File: config.mk
export PLATFORM = ihp-sg13g2
export DESIGN_NAME = fitness_eval_ctrl_flat
export DESIGN_NICKNAME = d
export VERILOG_FILES = /design/src/rtl/fitness_eval_ctrl_if.sv /design/src/rtl/fitness_eval_ctrl.sv /design/src/flat_wrapper.sv
export SDC_FILE = /design/constraint.sdc
export NUM_CORES = 1
export LEC_CHECK = 0
export ABC_AREA = 1
export BUFFER_PORTS_ARGS = -buffer_cell sg13g2_buf_2
export CAP_MARGIN = 20
export CORE_ASPECT_RATIO = 2
export CORE_MARGIN = 20
export CORE_UTILIZATION = 42
export DETAILED_ROUTE_END_ITERATION = 16
export HOLD_SLACK_MARGIN = 0.02
export PLACE_DENSITY = 0.82
export SETUP_SLACK_MARGIN = 0.15
export SLEW_MARGIN = 40
export SYNTH_ARGS = -nofsm -noshare
export SYNTH_HDL_FRONTEND = slang
export SYNTH_SLANG_ARGS = --single-unit
File: constraint.sdc
create_clock -name clk_i -period 1.9 [get_ports clk_i]
set_input_delay 0.19 -clock clk_i [delete_from_list [all_inputs] [get_ports clk_i]]
set_output_delay 0.19 -clock clk_i [all_outputs]
set_load 0.05 [all_outputs]
File: src/rtl/fitness_eval_ctrl_if.sv
//==============================================================================
// Module      : fitness_eval_ctrl_if
// Description : Handshake/bus bundle between the fitness evaluation controller
//               and its coefficient ROM, evaluator, population and fitness
//               memories. master = controller side, slave = environment side.
// Revision    : 1.0 - initial release
//==============================================================================
`timescale 1ns/1ps
`default_nettype none

interface fitness_eval_ctrl_if #(
    parameter int DATA_WIDTH        = 4,
    parameter int INDIVIDUAL_LENGTH = 22,
    parameter int SELF_FIT_LENGTH   = 10,
    parameter int IDX_WIDTH         = 8
);
    logic                         start_i;
    logic                         reload_i;
    logic [3:0]                   cfg_addr_o;
    logic [DATA_WIDTH-1:0]        cfg_data_i;
    logic [DATA_WIDTH-1:0]        self_energy_o;
    logic [DATA_WIDTH-1:0]        interact_energy_o;
    logic                         wr_self_valid_o;
    logic                         wr_interact_valid_o;
    logic                         pop_rd_en_o;
    logic [IDX_WIDTH-1:0]         pop_addr_o;
    logic [INDIVIDUAL_LENGTH-1:0] pop_data_i;
    logic                         eval_valid_o;
    logic [INDIVIDUAL_LENGTH-1:0] eval_ind_o;
    logic [IDX_WIDTH-1:0]         eval_idx_o;
    logic                         eval_valid_i;
    logic [SELF_FIT_LENGTH-1:0]   eval_energy_i;
    logic [IDX_WIDTH-1:0]         eval_idx_i;
    logic                         fit_wr_en_o;
    logic [IDX_WIDTH-1:0]         fit_addr_o;
    logic [SELF_FIT_LENGTH-1:0]   fit_data_o;
    logic [SELF_FIT_LENGTH-1:0]   best_energy_o;
    logic [IDX_WIDTH-1:0]         best_idx_o;
    logic                         busy_o;
    logic                         done_o;

    modport master (
        input  start_i, reload_i, cfg_data_i, pop_data_i,
               eval_valid_i, eval_energy_i, eval_idx_i,
        output cfg_addr_o, self_energy_o, interact_energy_o,
               wr_self_valid_o, wr_interact_valid_o,
               pop_rd_en_o, pop_addr_o,
               eval_valid_o, eval_ind_o, eval_idx_o,
               fit_wr_en_o, fit_addr_o, fit_data_o,
               best_energy_o, best_idx_o, busy_o, done_o
    );

    modport slave (
        output start_i, reload_i, cfg_data_i, pop_data_i,
               eval_valid_i, eval_energy_i, eval_idx_i,
        input  cfg_addr_o, self_energy_o, interact_energy_o,
               wr_self_valid_o, wr_interact_valid_o,
               pop_rd_en_o, pop_addr_o,
               eval_valid_o, eval_ind_o, eval_idx_o,
               fit_wr_en_o, fit_addr_o, fit_data_o,
               best_energy_o, best_idx_o, busy_o, done_o
    );
endinterface

`default_nettype wire

File: src/rtl/fitness_eval_ctrl.sv
//==============================================================================
// Module      : fitness_eval_ctrl
// Description : Sequences one generation of fitness evaluation: optional
//               reload of self/interaction energy coefficients from ROM,
//               streaming of the population into the evaluator, write-back
//               of results to fitness memory and completion detection.
//               Optional macro FEC_BEST_TRACK_EN builds minimum-energy
//               tracking; without it best_energy_o/best_idx_o are tied to 0.
// Revision    : 1.0 - initial release
//==============================================================================
`timescale 1ns/1ps
`default_nettype none

module fitness_eval_ctrl #(
    parameter int NUM_PARTICLE_TYPE = 3,
    parameter int DATA_WIDTH        = 4,
    parameter int INDIVIDUAL_LENGTH = 22,
    parameter int SELF_FIT_LENGTH   = 10,
    parameter int POP_SIZE          = 50,
    parameter int IDX_WIDTH         = 8
) (
    input  wire logic            clk_i,
    input  wire logic            rst_n,
    fitness_eval_ctrl_if.master  bus
);

    localparam logic [2:0] c_IDLE    = 3'd0;
    localparam logic [2:0] c_LOAD_SE = 3'd1;
    localparam logic [2:0] c_LOAD_IE = 3'd2;
    localparam logic [2:0] c_ISSUE   = 3'd3;
    localparam logic [2:0] c_DRAIN   = 3'd4;
    localparam logic [2:0] c_DONE    = 3'd5;

    // ROM layout: self energies first, then the interaction matrix row-major
    localparam logic [3:0] c_SE_LAST = 4'(NUM_PARTICLE_TYPE - 1);
    localparam logic [3:0] c_IE_LAST = 4'(NUM_PARTICLE_TYPE + NUM_PARTICLE_TYPE * NUM_PARTICLE_TYPE - 1);
    localparam logic [IDX_WIDTH-1:0] c_POP_LAST = IDX_WIDTH'(POP_SIZE - 1);
    localparam logic [IDX_WIDTH-1:0] c_POP_SIZE = IDX_WIDTH'(POP_SIZE);

    logic [2:0]                   r_state;
    logic [2:0]                   w_state_nxt;
    logic [3:0]                   r_cfg_cnt;
    logic [IDX_WIDTH-1:0]         r_issue_cnt;
    logic [IDX_WIDTH-1:0]         r_rx_cnt;
    logic [IDX_WIDTH-1:0]         w_rx_cnt_nxt;
    logic                         r_loaded;
    logic                         r_se_wr;
    logic                         r_ie_wr;
    logic                         r_eval_valid;
    logic [IDX_WIDTH-1:0]         r_eval_idx;
    logic                         w_loading;
    logic                         w_issuing;
    logic                         w_count;
    logic                         w_start_acc;
    logic [DATA_WIDTH-1:0]        w_cfg_data;
    logic [INDIVIDUAL_LENGTH-1:0] w_eval_ind;
    logic [SELF_FIT_LENGTH-1:0]   w_fit_data;

    assign w_loading   = (r_state == c_LOAD_SE) || (r_state == c_LOAD_IE);
    assign w_issuing   = (r_state == c_ISSUE);
    assign w_start_acc = (r_state == c_IDLE) && bus.start_i;
    // Results are counted only while a generation is in flight; idle writes
    // still reach fitness memory but do not contribute to completion.
    assign w_count      = bus.eval_valid_i && (w_loading || w_issuing || (r_state == c_DRAIN));
    assign w_rx_cnt_nxt = r_rx_cnt + {{(IDX_WIDTH-1){1'b0}}, w_count};

    // Next-state decode; DRAIN looks at the post-increment count so a result
    // arriving in the current cycle closes the generation immediately.
    always_comb begin
        w_state_nxt = r_state;
        case (r_state)
            c_IDLE: begin
                if (bus.start_i) begin
                    w_state_nxt = (bus.reload_i || !r_loaded) ? c_LOAD_SE : c_ISSUE;
                end
            end
            c_LOAD_SE: if (r_cfg_cnt == c_SE_LAST)     w_state_nxt = c_LOAD_IE;
            c_LOAD_IE: if (r_cfg_cnt == c_IE_LAST)     w_state_nxt = c_ISSUE;
            c_ISSUE:   if (r_issue_cnt == c_POP_LAST)  w_state_nxt = c_DRAIN;
            c_DRAIN:   if (w_rx_cnt_nxt >= c_POP_SIZE) w_state_nxt = c_DONE;
            c_DONE:    w_state_nxt = c_IDLE;
            default:   w_state_nxt = c_IDLE;
        endcase
    end

    // State, counters, loaded flag and the one-cycle-delayed strobes
    always_ff @(posedge clk_i or negedge rst_n) begin
        if (!rst_n) begin
            r_state      <= c_IDLE;
            r_cfg_cnt    <= 4'd0;
            r_issue_cnt  <= '0;
            r_rx_cnt     <= '0;
            r_loaded     <= 1'b0;
            r_se_wr      <= 1'b0;
            r_ie_wr      <= 1'b0;
            r_eval_valid <= 1'b0;
            r_eval_idx   <= '0;
        end else begin
            r_state <= w_state_nxt;

            if (w_loading) begin
                r_cfg_cnt <= (r_cfg_cnt == c_IE_LAST) ? 4'd0 : r_cfg_cnt + 4'd1;
            end else begin
                r_cfg_cnt <= 4'd0;
            end

            if ((r_state == c_LOAD_IE) && (r_cfg_cnt == c_IE_LAST)) begin
                r_loaded <= 1'b1;
            end

            if (r_state == c_DONE) begin
                r_issue_cnt <= '0;
            end else if (w_issuing && (r_issue_cnt != c_POP_LAST)) begin
                r_issue_cnt <= r_issue_cnt + 1'b1;
            end

            if (r_state == c_DONE) begin
                r_rx_cnt <= '0;
            end else begin
                r_rx_cnt <= w_rx_cnt_nxt;
            end

            // ROM and population memory answer one cycle after the address
            r_se_wr      <= (r_state == c_LOAD_SE);
            r_ie_wr      <= (r_state == c_LOAD_IE);
            r_eval_valid <= w_issuing;
            r_eval_idx   <= w_issuing ? r_issue_cnt : '0;
        end
    end

    assign w_cfg_data = bus.cfg_data_i;
    assign w_eval_ind = r_eval_valid ? bus.pop_data_i : '0;
    assign w_fit_data = bus.eval_valid_i ? bus.eval_energy_i : '0;

    assign bus.cfg_addr_o          = w_loading ? r_cfg_cnt : 4'd0;
    assign bus.wr_self_valid_o     = r_se_wr;
    assign bus.self_energy_o       = r_se_wr ? w_cfg_data : '0;
    assign bus.wr_interact_valid_o = r_ie_wr;
    assign bus.interact_energy_o   = r_ie_wr ? w_cfg_data : '0;
    assign bus.pop_rd_en_o         = w_issuing;
    assign bus.pop_addr_o          = w_issuing ? r_issue_cnt : '0;
    assign bus.eval_valid_o        = r_eval_valid;
    assign bus.eval_ind_o          = w_eval_ind;
    assign bus.eval_idx_o          = r_eval_idx;
    assign bus.fit_wr_en_o         = bus.eval_valid_i;
    assign bus.fit_addr_o          = bus.eval_valid_i ? bus.eval_idx_i : '0;
    assign bus.fit_data_o          = w_fit_data;
    assign bus.busy_o              = (r_state != c_IDLE);
    assign bus.done_o              = (r_state == c_DONE);

`ifdef FEC_BEST_TRACK_EN
    logic [SELF_FIT_LENGTH-1:0] r_best_energy;
    logic [IDX_WIDTH-1:0]       r_best_idx;

    // Minimum-energy tracker; strict compare keeps the earliest of equal results
    always_ff @(posedge clk_i or negedge rst_n) begin
        if (!rst_n) begin
            r_best_energy <= '1;
            r_best_idx    <= '0;
        end else if (w_start_acc) begin
            r_best_energy <= '1;
            r_best_idx    <= '0;
        end else if (w_count && (bus.eval_energy_i < r_best_energy)) begin
            r_best_energy <= bus.eval_energy_i;
            r_best_idx    <= bus.eval_idx_i;
        end
    end

    assign bus.best_energy_o = r_best_energy;
    assign bus.best_idx_o    = r_best_idx;
`else
    logic w_unused_start;
    assign w_unused_start    = w_start_acc;
    assign bus.best_energy_o = '0;
    assign bus.best_idx_o    = '0;
`endif

endmodule

`default_nettype wire

File: src/flat_wrapper.sv
// flat-port wrapper written by rule: the top's interface ports become plain ports
module fitness_eval_ctrl_flat 
#(
    parameter int NUM_PARTICLE_TYPE = 3,
    parameter int DATA_WIDTH        = 4,
    parameter int INDIVIDUAL_LENGTH = 22,
    parameter int SELF_FIT_LENGTH   = 10,
    parameter int POP_SIZE          = 50,
    parameter int IDX_WIDTH         = 8
)
  (clk_i, rst_n, bus_start_i, bus_reload_i, bus_cfg_data_i, bus_pop_data_i, bus_eval_valid_i, bus_eval_energy_i, bus_eval_idx_i, bus_cfg_addr_o, bus_self_energy_o, bus_interact_energy_o, bus_wr_self_valid_o, bus_wr_interact_valid_o, bus_pop_rd_en_o, bus_pop_addr_o, bus_eval_valid_o, bus_eval_ind_o, bus_eval_idx_o, bus_fit_wr_en_o, bus_fit_addr_o, bus_fit_data_o, bus_best_energy_o, bus_best_idx_o, bus_busy_o, bus_done_o);
  fitness_eval_ctrl_if #(.DATA_WIDTH(DATA_WIDTH), .INDIVIDUAL_LENGTH(INDIVIDUAL_LENGTH), .SELF_FIT_LENGTH(SELF_FIT_LENGTH), .IDX_WIDTH(IDX_WIDTH)) bus_i ();
  input  wire logic clk_i;
  input  wire logic rst_n;
  input wire logic [$bits(bus_i.start_i)-1:0] bus_start_i;
  input wire logic [$bits(bus_i.reload_i)-1:0] bus_reload_i;
  input wire logic [$bits(bus_i.cfg_data_i)-1:0] bus_cfg_data_i;
  input wire logic [$bits(bus_i.pop_data_i)-1:0] bus_pop_data_i;
  input wire logic [$bits(bus_i.eval_valid_i)-1:0] bus_eval_valid_i;
  input wire logic [$bits(bus_i.eval_energy_i)-1:0] bus_eval_energy_i;
  input wire logic [$bits(bus_i.eval_idx_i)-1:0] bus_eval_idx_i;
  output wire logic [$bits(bus_i.cfg_addr_o)-1:0] bus_cfg_addr_o;
  output wire logic [$bits(bus_i.self_energy_o)-1:0] bus_self_energy_o;
  output wire logic [$bits(bus_i.interact_energy_o)-1:0] bus_interact_energy_o;
  output wire logic [$bits(bus_i.wr_self_valid_o)-1:0] bus_wr_self_valid_o;
  output wire logic [$bits(bus_i.wr_interact_valid_o)-1:0] bus_wr_interact_valid_o;
  output wire logic [$bits(bus_i.pop_rd_en_o)-1:0] bus_pop_rd_en_o;
  output wire logic [$bits(bus_i.pop_addr_o)-1:0] bus_pop_addr_o;
  output wire logic [$bits(bus_i.eval_valid_o)-1:0] bus_eval_valid_o;
  output wire logic [$bits(bus_i.eval_ind_o)-1:0] bus_eval_ind_o;
  output wire logic [$bits(bus_i.eval_idx_o)-1:0] bus_eval_idx_o;
  output wire logic [$bits(bus_i.fit_wr_en_o)-1:0] bus_fit_wr_en_o;
  output wire logic [$bits(bus_i.fit_addr_o)-1:0] bus_fit_addr_o;
  output wire logic [$bits(bus_i.fit_data_o)-1:0] bus_fit_data_o;
  output wire logic [$bits(bus_i.best_energy_o)-1:0] bus_best_energy_o;
  output wire logic [$bits(bus_i.best_idx_o)-1:0] bus_best_idx_o;
  output wire logic [$bits(bus_i.busy_o)-1:0] bus_busy_o;
  output wire logic [$bits(bus_i.done_o)-1:0] bus_done_o;
  assign bus_i.start_i = bus_start_i;
  assign bus_i.reload_i = bus_reload_i;
  assign bus_i.cfg_data_i = bus_cfg_data_i;
  assign bus_i.pop_data_i = bus_pop_data_i;
  assign bus_i.eval_valid_i = bus_eval_valid_i;
  assign bus_i.eval_energy_i = bus_eval_energy_i;
  assign bus_i.eval_idx_i = bus_eval_idx_i;
  assign bus_cfg_addr_o = bus_i.cfg_addr_o;
  assign bus_self_energy_o = bus_i.self_energy_o;
  assign bus_interact_energy_o = bus_i.interact_energy_o;
  assign bus_wr_self_valid_o = bus_i.wr_self_valid_o;
  assign bus_wr_interact_valid_o = bus_i.wr_interact_valid_o;
  assign bus_pop_rd_en_o = bus_i.pop_rd_en_o;
  assign bus_pop_addr_o = bus_i.pop_addr_o;
  assign bus_eval_valid_o = bus_i.eval_valid_o;
  assign bus_eval_ind_o = bus_i.eval_ind_o;
  assign bus_eval_idx_o = bus_i.eval_idx_o;
  assign bus_fit_wr_en_o = bus_i.fit_wr_en_o;
  assign bus_fit_addr_o = bus_i.fit_addr_o;
  assign bus_fit_data_o = bus_i.fit_data_o;
  assign bus_best_energy_o = bus_i.best_energy_o;
  assign bus_best_idx_o = bus_i.best_idx_o;
  assign bus_busy_o = bus_i.busy_o;
  assign bus_done_o = bus_i.done_o;
  fitness_eval_ctrl #(.NUM_PARTICLE_TYPE(NUM_PARTICLE_TYPE), .DATA_WIDTH(DATA_WIDTH), .INDIVIDUAL_LENGTH(INDIVIDUAL_LENGTH), .SELF_FIT_LENGTH(SELF_FIT_LENGTH), .POP_SIZE(POP_SIZE), .IDX_WIDTH(IDX_WIDTH)) u_core (.clk_i(clk_i), .rst_n(rst_n), .bus(bus_i));
endmodule
# Yosys cells after proc, flatten, opt, wreduce, memory -nomap -nowiden
# Cells that the tools add are included.
[op_classes]
addsub = 3
n_lt_le_gt_ge = 1
eq_ne = 14
muxes = 19
reduce_logical = 12
[ops]
columns = ["op", "n"]
rows = [
  ["2-to-1 mux 8 bit", 5],
  ["2-to-1 mux 22 bit", 1],
  ["2-to-1 mux 4 bit", 5],
  ["2-to-1 mux 3 bit", 5],
  ["case mux 3 bit (5 select lines)", 1],
  ["2-to-1 mux 10 bit", 1],
  ["!= test 2 bit (second input constant)", 5],
  ["adder 8 x 1 -> 8 bit", 1],
  ["adder 8 x 1 -> 8 bit (second input constant)", 1],
  ["== test 8 x 6 -> 1 bit (second input constant)", 1],
  [">= comparator 8 x 6 -> 1 bit (second input constant)", 1],
  ["!= test 8 x 6 -> 1 bit (second input constant)", 1],
  ["== test 3 x 2 -> 1 bit (second input constant)", 2],
  ["== test 3 bit (second input constant)", 2],
  ["AND reduction 5 bit", 1],
  ["adder 4 x 1 -> 4 bit (second input constant)", 1],
  ["== test 4 x 2 -> 1 bit (second input constant)", 1],
  ["== test 4 bit (second input constant)", 1],
  ["logical OR 1 bit", 4],
  ["== test 3 x 1 -> 1 bit (second input constant)", 1],
  ["logical AND 1 bit", 3],
  ["logical NOT 3 bit", 1],
  ["nonzero test 3 bit", 1],
  ["2-to-1 mux 2 bit", 1],
  ["2 further kinds", 2],
]
[word_totals]
register_bits = 35
inputBits = 49
out_inout_bits = 93
wordCells = 58

# Longest topological paths before layout
# Gate-level depths: netlist of the first run.
[logic_depth]
ltp_word = 9
depth_mapped = 14
ltp_nobuf = 14

# Worst setup path after synthesis of the first run
# No wires, ideal clock.
[synth_timing]
path_kind = "reg2reg"
from = "register u_core.r_state[2]"
to = "register u_core.r_state[0]"
setup_ns = 0.118
arrival_time_ns = 1.700
t_required_ns = 1.782
setup_slack_ns = 0.082
stages_incl_launch_ff = 14
path_buffers = 0
synth_period_minus_slack_ns = 1.818
path_cell_list = "dfrbpq_1 > inv_2 > nand2_2 > nor2_1 > nor2_1 > nand2_2 > nand4_1 > nor3_2 > nand4_1 > a21oi_1 > nand3_1 > nand2_2 > nand2_1 > nand2_1"
[synth_between]
word_cells_on_any_way = 18
cone_classes = "add/sub (1); order compare (1); eq/ne (9); mux (1); reduce/logical (6)"
[synth_rtl]
columns = ["item", "line_no", "rtl"]
rows = [
  ["start, declared", "fitness_eval_ctrl.sv:40", "logic [2:0] r_state;"],
  ["start signal, assigned", "fitness_eval_ctrl.sv:89", "r_state <= c_IDLE;"],
  ["start signal, assigned", "fitness_eval_ctrl.sv:99", "r_state <= w_state_nxt;"],
  ["== test 3 x 2 -> 1 bit (*)", "fitness_eval_ctrl.sv:60", "assign w_issuing = (r_state == c_ISSUE);"],
  ["net bus_pop_rd_en_o", "flat_wrapper.sv:27", "output wire logic [$bits(bus_i.pop_rd_en_o)-1:0] bus_pop_rd_en_o;"],
  ["logical OR 1 bit (2 in a row)", "fitness_eval_ctrl.sv:64", "assign w_count = bus.eval_valid_i && (w_loading || w_issuing || (r_state == c_DRAIN));"],
  ["logical AND 1 bit", "fitness_eval_ctrl.sv:64", ""],
  ["adder 8 x 1 -> 8 bit", "fitness_eval_ctrl.sv:65", "assign w_rx_cnt_nxt = r_rx_cnt + {{(IDX_WIDTH-1){1'b0}}, w_count};"],
  [">= comparator 8 x 6 -> 1 bit", "fitness_eval_ctrl.sv:80", "c_DRAIN: if (w_rx_cnt_nxt >= c_POP_SIZE) w_state_nxt = c_DONE;"],
  ["!= test 2 bit (no source line)", "--", ""],
  ["AND reduction 5 bit (no source line)", "--", ""],
]
# The timed path passes the listed nets; every way through them passes the cells marked *.
# A chain may end at the register's enable or synchronous reset.

# Worst setup path after layout of the first run
[layout_timing]
from = "register u_core.r_state[1]"
to = "register u_core.r_state[1]"
[layout_between]
elab_chain_len = 9
word_cells_on_any_way = 18
cone_classes = "add/sub (1); order compare (1); eq/ne (9); mux (1); reduce/logical (6)"
[layout_rtl]
columns = ["item", "line_no", "rtl"]
rows = [
  ["== test 3 x 1 -> 1 bit / == test 3 x 2 -> 1 bit (equally long branches)", "fitness_eval_ctrl.sv:59, fitness_eval_ctrl.sv:71", ""],
  ["logical OR 1 bit", "fitness_eval_ctrl.sv:59", "assign w_loading = (r_state == c_LOAD_SE) || (r_state == c_LOAD_IE);"],
  ["logical OR 1 bit (2 in a row)", "fitness_eval_ctrl.sv:64", ""],
  ["logical AND 1 bit", "fitness_eval_ctrl.sv:64", ""],
  ["adder 8 x 1 -> 8 bit", "fitness_eval_ctrl.sv:65", ""],
  [">= comparator 8 x 6 -> 1 bit", "fitness_eval_ctrl.sv:80", ""],
  ["!= test 2 bit (no source line)", "--", ""],
  ["AND reduction 5 bit (no source line)", "--", ""],
]
# Parallel ways exist; a longest one is shown, timed or not.

==> flow_metrics.py, run 1 <==
metrics = {
    "final_layout": {
        "nets": 502,
        "drive_gt1_share_pct": 32.9,
        "final_common_cell": "buf_2",
        "design_area_um2": 5170,
        "regArea_um2": 1720,
        "fillCellCount": 497,
        "syn2layout_area_growth_pct": 35.4,
        "n_antenna_cell": 0,
        "multi_input_area_um2": 1450,
        "final_cell_mix": "buf_2 (124), inv_1 (76), nand2_1 (73)",
    },
    "worst_setup_path": {
        "reg2reg_to": "u_core.r_state[1]$_DFFE_PN0P_",
        "max_stage_delay_ps": 230,
        "cpMaxStageDelayCell": "dfrbpq_2",
        "critPathRequiredTime_ps": 2000,
        "end_kind": "flip-flop",
        "endpoint": "u_core.r_state[1]$_DFFE_PN0P_",
        "reg2reg_depth": 15,
        "worstPathArrival_ps": 1760,
        "r2r-start": "u_core.r_state[1]$_DFFE_PN0P_",
        "cpMostUsedCell": "nand2_1",
        "crit_type": "flip-flop to flip-flop",
        "worstPathCellList": "buf_2 -> nor3_1 -> nor2_1 -> nand2_2 -> nand4_1 -> buf_1 -> nor3_2 -> nand4_1 -> nand2_1 -> nand2_1 -> nand3_1 -> buf_4 -> nand2_2 -> nand2_1 -> nand2_1",
        "crit_fanout": 6,
        "cp-start-kind": "flip-flop",
        "worst-r2r-setup-slack_ps": 240,
        "crit_path_start": "u_core.r_state[1]$_DFFE_PN0P_",
    },
    "power": {
        "p_switching_mw": 1.32,
        "irDropWorstVdd_mv": 8.35,
        "intPower_mw": 1.94,
        "p_per_area_nw_per_um2": 631,
        "pwr-share-seq_pct": 44.8,
        "pwr-share-clk_pct": 10.9,
        "p_comb_share_pct": 44.3,
        "swShare_pct": 40.5,
        "leakagePower_nw": 245,
    },
    "timing": {
        "setup_violations": 0,
        "rsz0062_at_grt": "false",
        "tightest_slew_ps": 245,
        "fmaxAchievable_ghz": 0.602,
        "clock_skew_ps": 6.50,
        "drv_slew": 0,
        "setup_tns_ps": 0,
        "drv_fanout": 0,
        "hold_viol": 0,
        "min_period_over_period_pct": 87.4,
        "min_period_ps": 1660,
        "slew_headroom_pct": 90.2,
    },
    "route": {
        "vias": 2223,
        "ant_nets": 0,
        "vias_per_cell": 4.88,
        "route.metal4.wl_um": 188,
        "metal2Wirelength_mm": 5.56,
        "totalWireLength_mm": 10.5,
        "drt-initial-drc-count": 113,
        "wire_per_inst_um": 23.0,
        "drt_pass1_iterations": 4,
        "drcViolationCount": 0,
        "dr_wl_metal3_mm": 4.73,
        "routed.top_layer": "Metal4",
    },
    "synthesis": {
        "synth_cells": 304,
        "avgSynthCellArea_um2": 12.6,
        "yosysWarnings": 1,
        "synth_ff_type": "dfrbpq_1",
        "ys_seq_area_share_pct": 44.9,
        "syn_area_um2": 3820,
        "yosys.cell_types.count": 28,
        "synth-seq-cells": 35,
    },
    "place": {
        "numPortBuffers": 123,
        "place_area_um2": 4940,
        "gp_congestion": 0.495,
        "hpwl_mm": 9.03,
    },
    "cts": {
        "numCtsBuffers": 9,
        "cts.sinks": 35,
        "h-tree-depth": 3,
        "cts_tree": "built",
        "clk_pin_slew_ps": 40,
        "cts_root_buffer": "buf_4",
        "clk_latency_ps": 220,
        "clockBufferDepth": 2,
    },
    "die": {
        "die-area_um2": 18800,
        "rows": 34,
        "boundaryPins": 142,
        "core_area_um2": 8640,
        "fp.dieH_um": 175,
        "initial_utilization_pct": 44.2,
        "n_tap_cell": 0,
        "die_w_um": 107,
    },
    "grt": {
        "grt_use_total_pct": 7.30,
        "grt_pass1_vias": 2002,
        "grt-ovfl-total": 0,
        "grt_max_degree": 9,
        "grt_pass1_wl_mm": 14.6,
        "antenna_found_initial": 0,
    },
    "min_path": {
        "hold_class": "input pin to async pin",
    },
    "job": {
        "drv_cap": 0,
    },
    "run_status": {
        "status": "finished clean",
    },
}
[per-stage QoR]
stage          hold WS, ps  worst slack (ps)  util, %  power, mW  std cells
4_1_cts                147               161     59.1       3.24        450
3_3_place_gp           257               264     57.2       2.85        435
5_1_grt                138              89.1     59.8       3.44        456
3_5_place_dp           269               151     57.2       2.88        435
2_1_floorplan          245               282        -       2.51        321
6_report               156               239     59.8       3.26        456
[metal layers]
metal   vias to the layer above  global-route usage (%)
Metal5                        -                       0
Metal4                        0                       0
Metal3                       38                    10.3
Metal2                      989                    19.8
Metal1                     1196                       -
[flip-flops by register name, summed over array words and instances, names as in the netlist]
signal / cells
u_core.bus.wr_self_valid_o: 1
u_core.r_loaded: 1
u_core.r_issue_cnt: 8
u_core.r_state: 3
u_core.bus.eval_valid_o: 1
u_core.r_rx_cnt: 8
u_core.r_cfg_cnt: 4
u_core.bus.eval_idx_o: 8
u_core.bus.wr_interact_valid_o: 1
[power by group through the flow]
stage               clock (mW)  sequential, mW  combinational (mW)
finish                   0.355            1.46                1.44
global route             0.394            1.48                1.56
CTS                      0.362            1.46                1.42
global placement             0            1.46                1.39
detailed placement           0            1.47                1.41
floorplan                    0            1.49                1.02
[what timing repair did]
action	in CTS	in global routing
hold endpoints to repair	0	0
pin swaps	0	4
setup endpoints to repair	1	3
gates resized for setup	0	5
setup buffers	1	6
hold buffers	0	0
[worst min-delay path by stage]
| stage | slack, ps | to | start |
|---|---|---|---|
| CTS | 150 | u_core.r_issue_cnt[6]$_DFFE_PN0P_ | rst_n |
| floorplan | 250 | u_core.r_cfg_cnt[0]$_DFF_PN0_ | u_core.r_cfg_cnt[0]$_DFF_PN0_ |
| finish | 160 | u_core.r_issue_cnt[6]$_DFFE_PN0P_ | rst_n |
| global route | 140 | u_core.r_issue_cnt[6]$_DFFE_PN0P_ | rst_n |
| detailed placement | 270 | u_core.r_cfg_cnt[0]$_DFF_PN0_ | u_core.r_cfg_cnt[0]$_DFF_PN0_ |
| global placement | 260 | u_core.r_cfg_cnt[0]$_DFF_PN0_ | u_core.r_cfg_cnt[0]$_DFF_PN0_ |
[critical path: cells and delay by family (launching register included)]
kind	cells	cell delay, ps
flip-flops	1	230
AND/OR/NAND/NOR	12	960
buffers and inverters	3	330
[cell families after synthesis]
group | synth area share, %
other | 0.190
xor gates and xnor gates | 1.52
DFF | 44.9
and+or+nand+nor | 30.8
buffers and inverters | 17.2
AOI/OAI and AO/OA | 5.33
[synth_stat cells (2+ instances only)]
library cell,count,area share [%]
a21oi_1,12,2.9
and2_1,3,0.71
buf_1,23,4.4
dfrbpq_1,35,45
inv_1,71,10
nand2_1,73,14
nand2_2,3,0.86
nand2b_1,3,0.71
nand3_1,9,2.1
nand4_1,4,1.1
nor2_1,25,4.8
nor2_2,2,0.57
nor2b_1,4,0.95
nor3_1,9,2.1
nor3_2,4,1.7
nor4_1,2,0.57
o21ai_1,9,2.1
xnor2_1,3,1.1
[cell type report]
cell class / count / share of cell area (%)
sequential: 35 / 33.3
multi-input combinational: 169 / 28.0
timing repair buffer: 147 / 25.1
inverter: 73 / 7.97
clock buffer: 9 / 2.53
tie: 18 / 2.53
clock inverter: 5 / 0.527
Note: power is estimated with default switching activity, not from simulation.
==> inputs of run 2 (changes only) <==
--- a/config.mk
+++ b/config.mk
@@ -10,10 +10,10 @@
 export CAP_MARGIN = 20
 export CORE_ASPECT_RATIO = 2
 export CORE_MARGIN = 20
-export CORE_UTILIZATION = 42
+export CORE_UTILIZATION = 37
 export DETAILED_ROUTE_END_ITERATION = 16
 export HOLD_SLACK_MARGIN = 0.02
-export PLACE_DENSITY = 0.82
+export PLACE_DENSITY = 0.74
 export SETUP_SLACK_MARGIN = 0.15
 export SLEW_MARGIN = 40
 export SYNTH_ARGS = -nofsm -noshare
==> run 2 against run 1 <==
Via count rose by 0.40%; global-route usage shrank 0.31 points; combinational power increased by 5%; cell area grew 3.1%; die area is 9.4% higher; clock skew is 3.0 ps lower; register-to-register slack got worse by 40 ps; utilization fell by 6.6 points; critical path type unchanged; largest cell class unchanged.
==> flow_metrics.py, run 2 (synthesis gave the netlist of run 1 again) <==
metrics = {
    "run_status": {
        "status": "finished clean",
    },
    "grt": {
        "grt_max_degree": 9,
        "metal4_usage_pct": 0.118,
        "grt_use_total_pct": 6.99,
        "grt_use_metal2_pct": 18.5,
        "top_usage_layer": "Metal2",
        "grt_use_metal3_pct": 10.4,
        "grt_pass1_wl_mm": 15.3,
        "antenna_found_initial": 0,
        "grt_pass1_vias": 2129,
        "grt-ovfl-total": 0,
    },
    "place": {
        "hpwl_mm": 8.88,
        "numPortBuffers": 123,
        "dp_slack_ps": 102,
        "place_area_um2": 4930,
        "gp_congestion": 0.640,
    },
    "die": {
        "die_w_um": 112,
        "core_area_um2": 10000,
        "fp.dieH_um": 184,
        "boundaryPins": 142,
        "rows": 37,
        "initial_utilization_pct": 38.1,
        "n_tap_cell": 0,
        "die-area_um2": 20500,
    },
    "worst_setup_path": {
        "worstPathCellList": "buf_4 -> nand3_1 -> nand2_1 -> nor2_1 -> nor3_2 -> nand4_1 -> nor3_1 -> nand3_1 -> nand2_2 -> nand3_1 -> buf_4 -> nand2_2 -> nand2_1 -> nand2_1",
        "path_buf_inv": 2,
        "critPathTopFamily": "simple AND/OR/NAND/NOR gates",
        "crit_fanout": 5,
        "crit_type": "flip-flop to flip-flop",
        "max_stage_delay_ps": 210,
        "r2r-start": "u_core.r_state[1]$_DFFE_PN0P_",
        "end_kind": "flip-flop",
        "critPathRequiredTime_ps": 1950,
        "cp-start-kind": "flip-flop",
        "crit_path_start": "u_core.r_state[1]$_DFFE_PN0P_",
        "cpMaxStageDelayCell": "dfrbpq_2",
        "worstPathArrival_ps": 1750,
    },
    "power": {
        "leakagePower_nw": 322,
        "intPower_mw": 2.16,
        "p_per_area_nw_per_um2": 661,
        "p_switching_mw": 1.35,
        "pwr-share-clk_pct": 15.9,
        "irDropWorstVdd_mv": 10.8,
        "pwr-share-seq_pct": 41.2,
        "p_comb_share_pct": 42.8,
        "swShare_pct": 38.5,
    },
    "final_layout": {
        "final_common_cell": "buf_2",
        "final_cell_mix": "buf_2 (123), inv_1 (76), nand2_1 (72)",
        "multi_input_area_um2": 1440,
        "drive_gt1_share_pct": 32.9,
        "design_area_um2": 5330,
        "nets": 508,
        "final_util_pct": 53.3,
        "n_antenna_cell": 0,
        "regArea_um2": 1720,
        "fillCellCount": 594,
        "syn2layout_area_growth_pct": 39.6,
    },
    "route": {
        "drcViolationCount": 0,
        "wire_per_inst_um": 23.0,
        "drt-initial-drc-count": 94,
        "ant_nets": 0,
        "totalWireLength_mm": 10.6,
        "drt_pass1_iterations": 4,
        "vias": 2232,
        "vias_per_cell": 4.83,
    },
    "timing": {
        "clock_skew_ps": 3.55,
        "fin_hold_ws_ps": 245,
        "min_period_ps": 1700,
        "setup_violations": 0,
        "drv_slew": 0,
        "tightest_slew_ps": 266,
        "slew_headroom_pct": 89.4,
        "min_period_over_period_pct": 89.5,
        "fmaxAchievable_ghz": 0.588,
        "hold_viol": 0,
        "drv_fanout": 0,
        "rsz0062_at_grt": "false",
        "fin_ws_ps": 200,
        "setup_tns_ps": 0,
    },
    "cts": {
        "clockBufferDepth": 2,
        "h-tree-depth": 3,
        "numCtsBuffers": 9,
        "cts_root_buffer": "buf_8",
        "cts_tree": "built",
        "postCtsHoldBufs": 0,
        "clk_latency_ps": 170,
        "cts.sinks": 35,
        "clk_pin_slew_ps": 30,
    },
    "job": {
        "drv_cap": 0,
    },
    "min_path": {
        "hold_class": "input pin to flip-flop",
        "hold_start": "bus_eval_valid_i",
    },
}
## run 2: cell types whose count changed in the layout (fill, tap and decap cells not counted), sizes merged
cell | previous run | this run
buf | 156 | 162
## run 2: worst paths after layout
check	end	slack (ps)	cells after the start
setup / recovery	u_core.r_state[1]$_DFFE_PN0P_	200	14
hold / removal	u_core.r_rx_cnt[0]$_DFF_PN0_	240	3
setup reg to reg	u_core.r_state[1]$_DFFE_PN0P_	200	14
hold reg to reg	u_core.r_cfg_cnt[0]$_DFF_PN0_	270	1
max in group asynchronous	u_core.r_cfg_cnt[3]$_DFF_PN0_	1100	3
min in group asynchronous	u_core.r_issue_cnt[4]$_DFFE_PN0P_	250	1
## run 2: tightest hold or removal path, stage by stage
cell,delay (ps)
buf_2,70
a21oi_1,80
nor3_1,40
## run 2: stage by stage
| stage | power (mW) | cells |
|---|---|---|
| floorplan | 2.51 | 321 |
| global placement | 2.84 | 434 |
| detailed placement | 2.88 | 434 |
| CTS | 3.45 | 450 |
| global route | 3.71 | 462 |
| finish | 3.52 | 462 |
## run 2: routing by layer
layer	wire [um]	vias up	share of wire, %
Metal5	0	-	0
Metal1	-	1211	-
Metal4	187	0	1.8
Metal2	5540	988	52
Metal3	4880	33	46
## run 2: area by class of cell
type | count | share of cell area, %
flip-flops and latches | 35 | 32.3
multi-input cells | 169 | 27.1
repair buffers | 153 | 25.9
inverters | 73 | 7.73
clock buffers | 9 | 3.99
tie cells | 18 | 2.45
clock inverters | 5 | 0.511
## run 2: what timing repair did
| item | 4_1_cts | 5_1_grt |
|---|---|---|
| gates cloned | 0 | 0 |
| setup buffers | 2 | 12 |
| resized for setup | 0 | 10 |
| endpoints found under the hold margin | 0 | 0 |
| endpoints found under the setup margin | 3 | 3 |
| pin swaps | 2 | 8 |
## run 2: power groups by stage
| stage | logic (mW) | clock network (mW) | registers [mW] |
|---|---|---|---|
| after floorplan | 1.02 | 0 | 1.49 |
| after CTS | 1.43 | 0.569 | 1.45 |
| after global routing | 1.63 | 0.604 | 1.47 |
| after detailed placement | 1.42 | 0 | 1.46 |
| after global placement | 1.40 | 0 | 1.45 |
| final | 1.51 | 0.560 | 1.45 |
==> inputs of run 3 (changes only) <==
--- a/config.mk
+++ b/config.mk
@@ -9,7 +9,6 @@
 export BUFFER_PORTS_ARGS = -buffer_cell sg13g2_buf_2
 export CAP_MARGIN = 20
 export CORE_ASPECT_RATIO = 2
-export CORE_MARGIN = 20
 export CORE_UTILIZATION = 37
 export DETAILED_ROUTE_END_ITERATION = 16
 export HOLD_SLACK_MARGIN = 0.02
==> constraint.sdc (replaced) <==
create_clock -name clk_i -period 1.9 [get_ports clk_i]
set_input_delay 0.095 -clock clk_i [delete_from_list [all_inputs] [get_ports clk_i]]
set_output_delay 0.095 -clock clk_i [all_outputs]
set_load 0.05 [all_outputs]
==> run 3 against run 2 <==
Count of clock-buffer cells in the layout unchanged; register-to-register slack improved by 50 ps; power shrank 0.82%; non-clock buffer count down 4.
==> flow_metrics.py, run 3 (synthesis gave the netlist of run 1 again) <==
metrics = {
    "timing": {
        "min_period_ps": 1650,
        "fin_ws_ps": 246,
        "rsz0062_at_grt": "false",
        "tightest_slew_ps": 235,
        "drv_fanout": 0,
        "setup_tns_ps": 0,
        "min_period_over_period_pct": 87.1,
        "slew_headroom_pct": 90.6,
        "setup_violations": 0,
        "fin_hold_ws_ps": 134,
        "fmaxAchievable_ghz": 0.604,
        "clock_skew_ps": 2.97,
        "hold_viol": 0,
        "drv_slew": 0,
    },
    "cts": {
        "clk_latency_ps": 170,
        "cts.sinks": 35,
        "clockBufferDepth": 2,
        "h-tree-depth": 3,
        "clk_pin_slew_ps": 30,
        "cts_root_buffer": "buf_8",
        "cts_tree": "built",
        "numCtsBuffers": 9,
    },
    "die": {
        "n_tap_cell": 0,
        "boundaryPins": 142,
        "die-area_um2": 19100,
        "fp.dieH_um": 179,
        "initial_utilization_pct": 38.1,
        "rows": 37,
        "die_w_um": 107,
        "core_area_um2": 10000,
    },
    "route": {
        "vias": 2239,
        "drt-initial-drc-count": 143,
        "drt_pass1_iterations": 4,
        "totalWireLength_mm": 10.2,
        "ant_nets": 0,
        "drcViolationCount": 0,
        "vias_per_cell": 4.89,
        "wire_per_inst_um": 22.3,
    },
    "worst_setup_path": {
        "crit_path_start": "u_core.r_state[1]$_DFFE_PN0P_",
        "critPathRequiredTime_ps": 1950,
        "worstPathArrival_ps": 1700,
        "reg2reg_depth": 14,
        "reg2reg_to": "u_core.r_state[0]$_DFFE_PN0P_",
        "crit_fanout": 5,
        "crit_type": "flip-flop to flip-flop",
        "cp-start-kind": "flip-flop",
        "r2r-start": "u_core.r_state[1]$_DFFE_PN0P_",
        "end_kind": "flip-flop",
        "worst-r2r-setup-slack_ps": 250,
    },
    "grt": {
        "grt_pass1_vias": 2065,
        "grt-ovfl-total": 0,
        "grt_use_total_pct": 6.93,
        "grt_max_degree": 9,
        "antenna_found_initial": 0,
        "grt_use_metal2_pct": 19.5,
        "grt_use_metal3_pct": 9.12,
        "metal4_usage_pct": 0.172,
        "grt_pass1_wl_mm": 14.5,
        "top_usage_layer": "Metal2",
    },
    "place": {
        "gp_congestion": 0.478,
        "post-place-cells": 435,
        "dp_slack_ps": 119,
        "numPortBuffers": 123,
        "place_area_um2": 4940,
        "hpwl_mm": 8.60,
    },
    "final_layout": {
        "nets": 504,
        "multi_input_area_um2": 1460,
        "final_cell_mix": "buf_2 (124), inv_1 (76), nand2_1 (73)",
        "finalNonFillerCells": 458,
        "design_area_um2": 5280,
        "syn2layout_area_growth_pct": 38.3,
        "final_common_cell": "buf_2",
        "final_util_pct": 52.8,
        "regArea_um2": 1720,
        "n_antenna_cell": 0,
        "drive_gt1_share_pct": 33.2,
        "fillCellCount": 605,
    },
    "min_path": {
        "hold_class": "input pin to async pin",
    },
    "power": {
        "irDropWorstVdd_mv": 7.44,
        "leakagePower_nw": 323,
        "power_mw": 3.49,
        "p_per_area_nw_per_um2": 661,
    },
    "job": {
        "drv_cap": 0,
    },
    "run_status": {
        "status": "finished clean",
    },
}
run 3: cell types whose count changed in the layout (fill, tap and decap cells not counted), moves of 2 or more:
cell    change
buf_8       -2
buf_1       -2
nor3_1      -2
nor3_2      +2
run 3: worst max-delay path by stage:
| stage | depth (start not counted) | endpoint | slack, ps |
|---|---|---|---|
| 6_report | 14 | u_core.r_state[0]$_DFFE_PN0P_ | 250 |
| 3_5_place_dp | 13 | u_core.r_state[1]$_DFFE_PN0P_ | 120 |
| 4_1_cts | 12 | u_core.r_state[0]$_DFFE_PN0P_ | 160 |
| 3_3_place_gp | 13 | u_core.r_state[0]$_DFFE_PN0P_ | 200 |
| 2_1_floorplan | 13 | u_core.r_state[0]$_DFFE_PN0P_ | 280 |
| 5_1_grt | 14 | u_core.r_state[0]$_DFFE_PN0P_ | 100 |
run 3: power breakdown:
part | total, mW | internal (mW) | switching, mW
sequential | 1.46 | 1.34 | 0.123
combinational | 1.47 | 0.437 | 1.03
clock | 0.560 | 0.355 | 0.205
total | 3.49 | 2.13 | 1.36
run 3: final cells by class:
class	instances	area share [%]
sequential	35	32.6
multi-input combinational	169	27.6
timing repair buffer	149	24.9
inverter	73	7.87
clock buffer	9	4.02
tie	18	2.48
clock inverter	5	0.516
run 3: critical path, cell delays in order, from the launching register on:
cell	delay [ps]
dfrbpq_2	220
buf_2	120
nor3_2	110
nor2_2	70
nand2_2	50
nand4_1	190
nor3_2	150
nand4_1	190
nand2_1	70
nand2_1	70
nand3_1	60
buf_4	110
nand2_2	50
nand2_1	40
nand2_1	50
run 3: what timing repair did:
item | 4_1_cts | 5_1_grt
gates cloned | 0 | 0
hold buffers | 0 | 0
pin swaps | 1 | 6
endpoints found under the setup margin | 2 | 3
gates resized for setup | 0 | 8
setup buffers | 1 | 8
run 3: routing by layer:
metal	share of wire, %	wire length, um
Metal4	3.6	369
Metal3	41	4210
Metal5	0	0
Metal2	55	5650
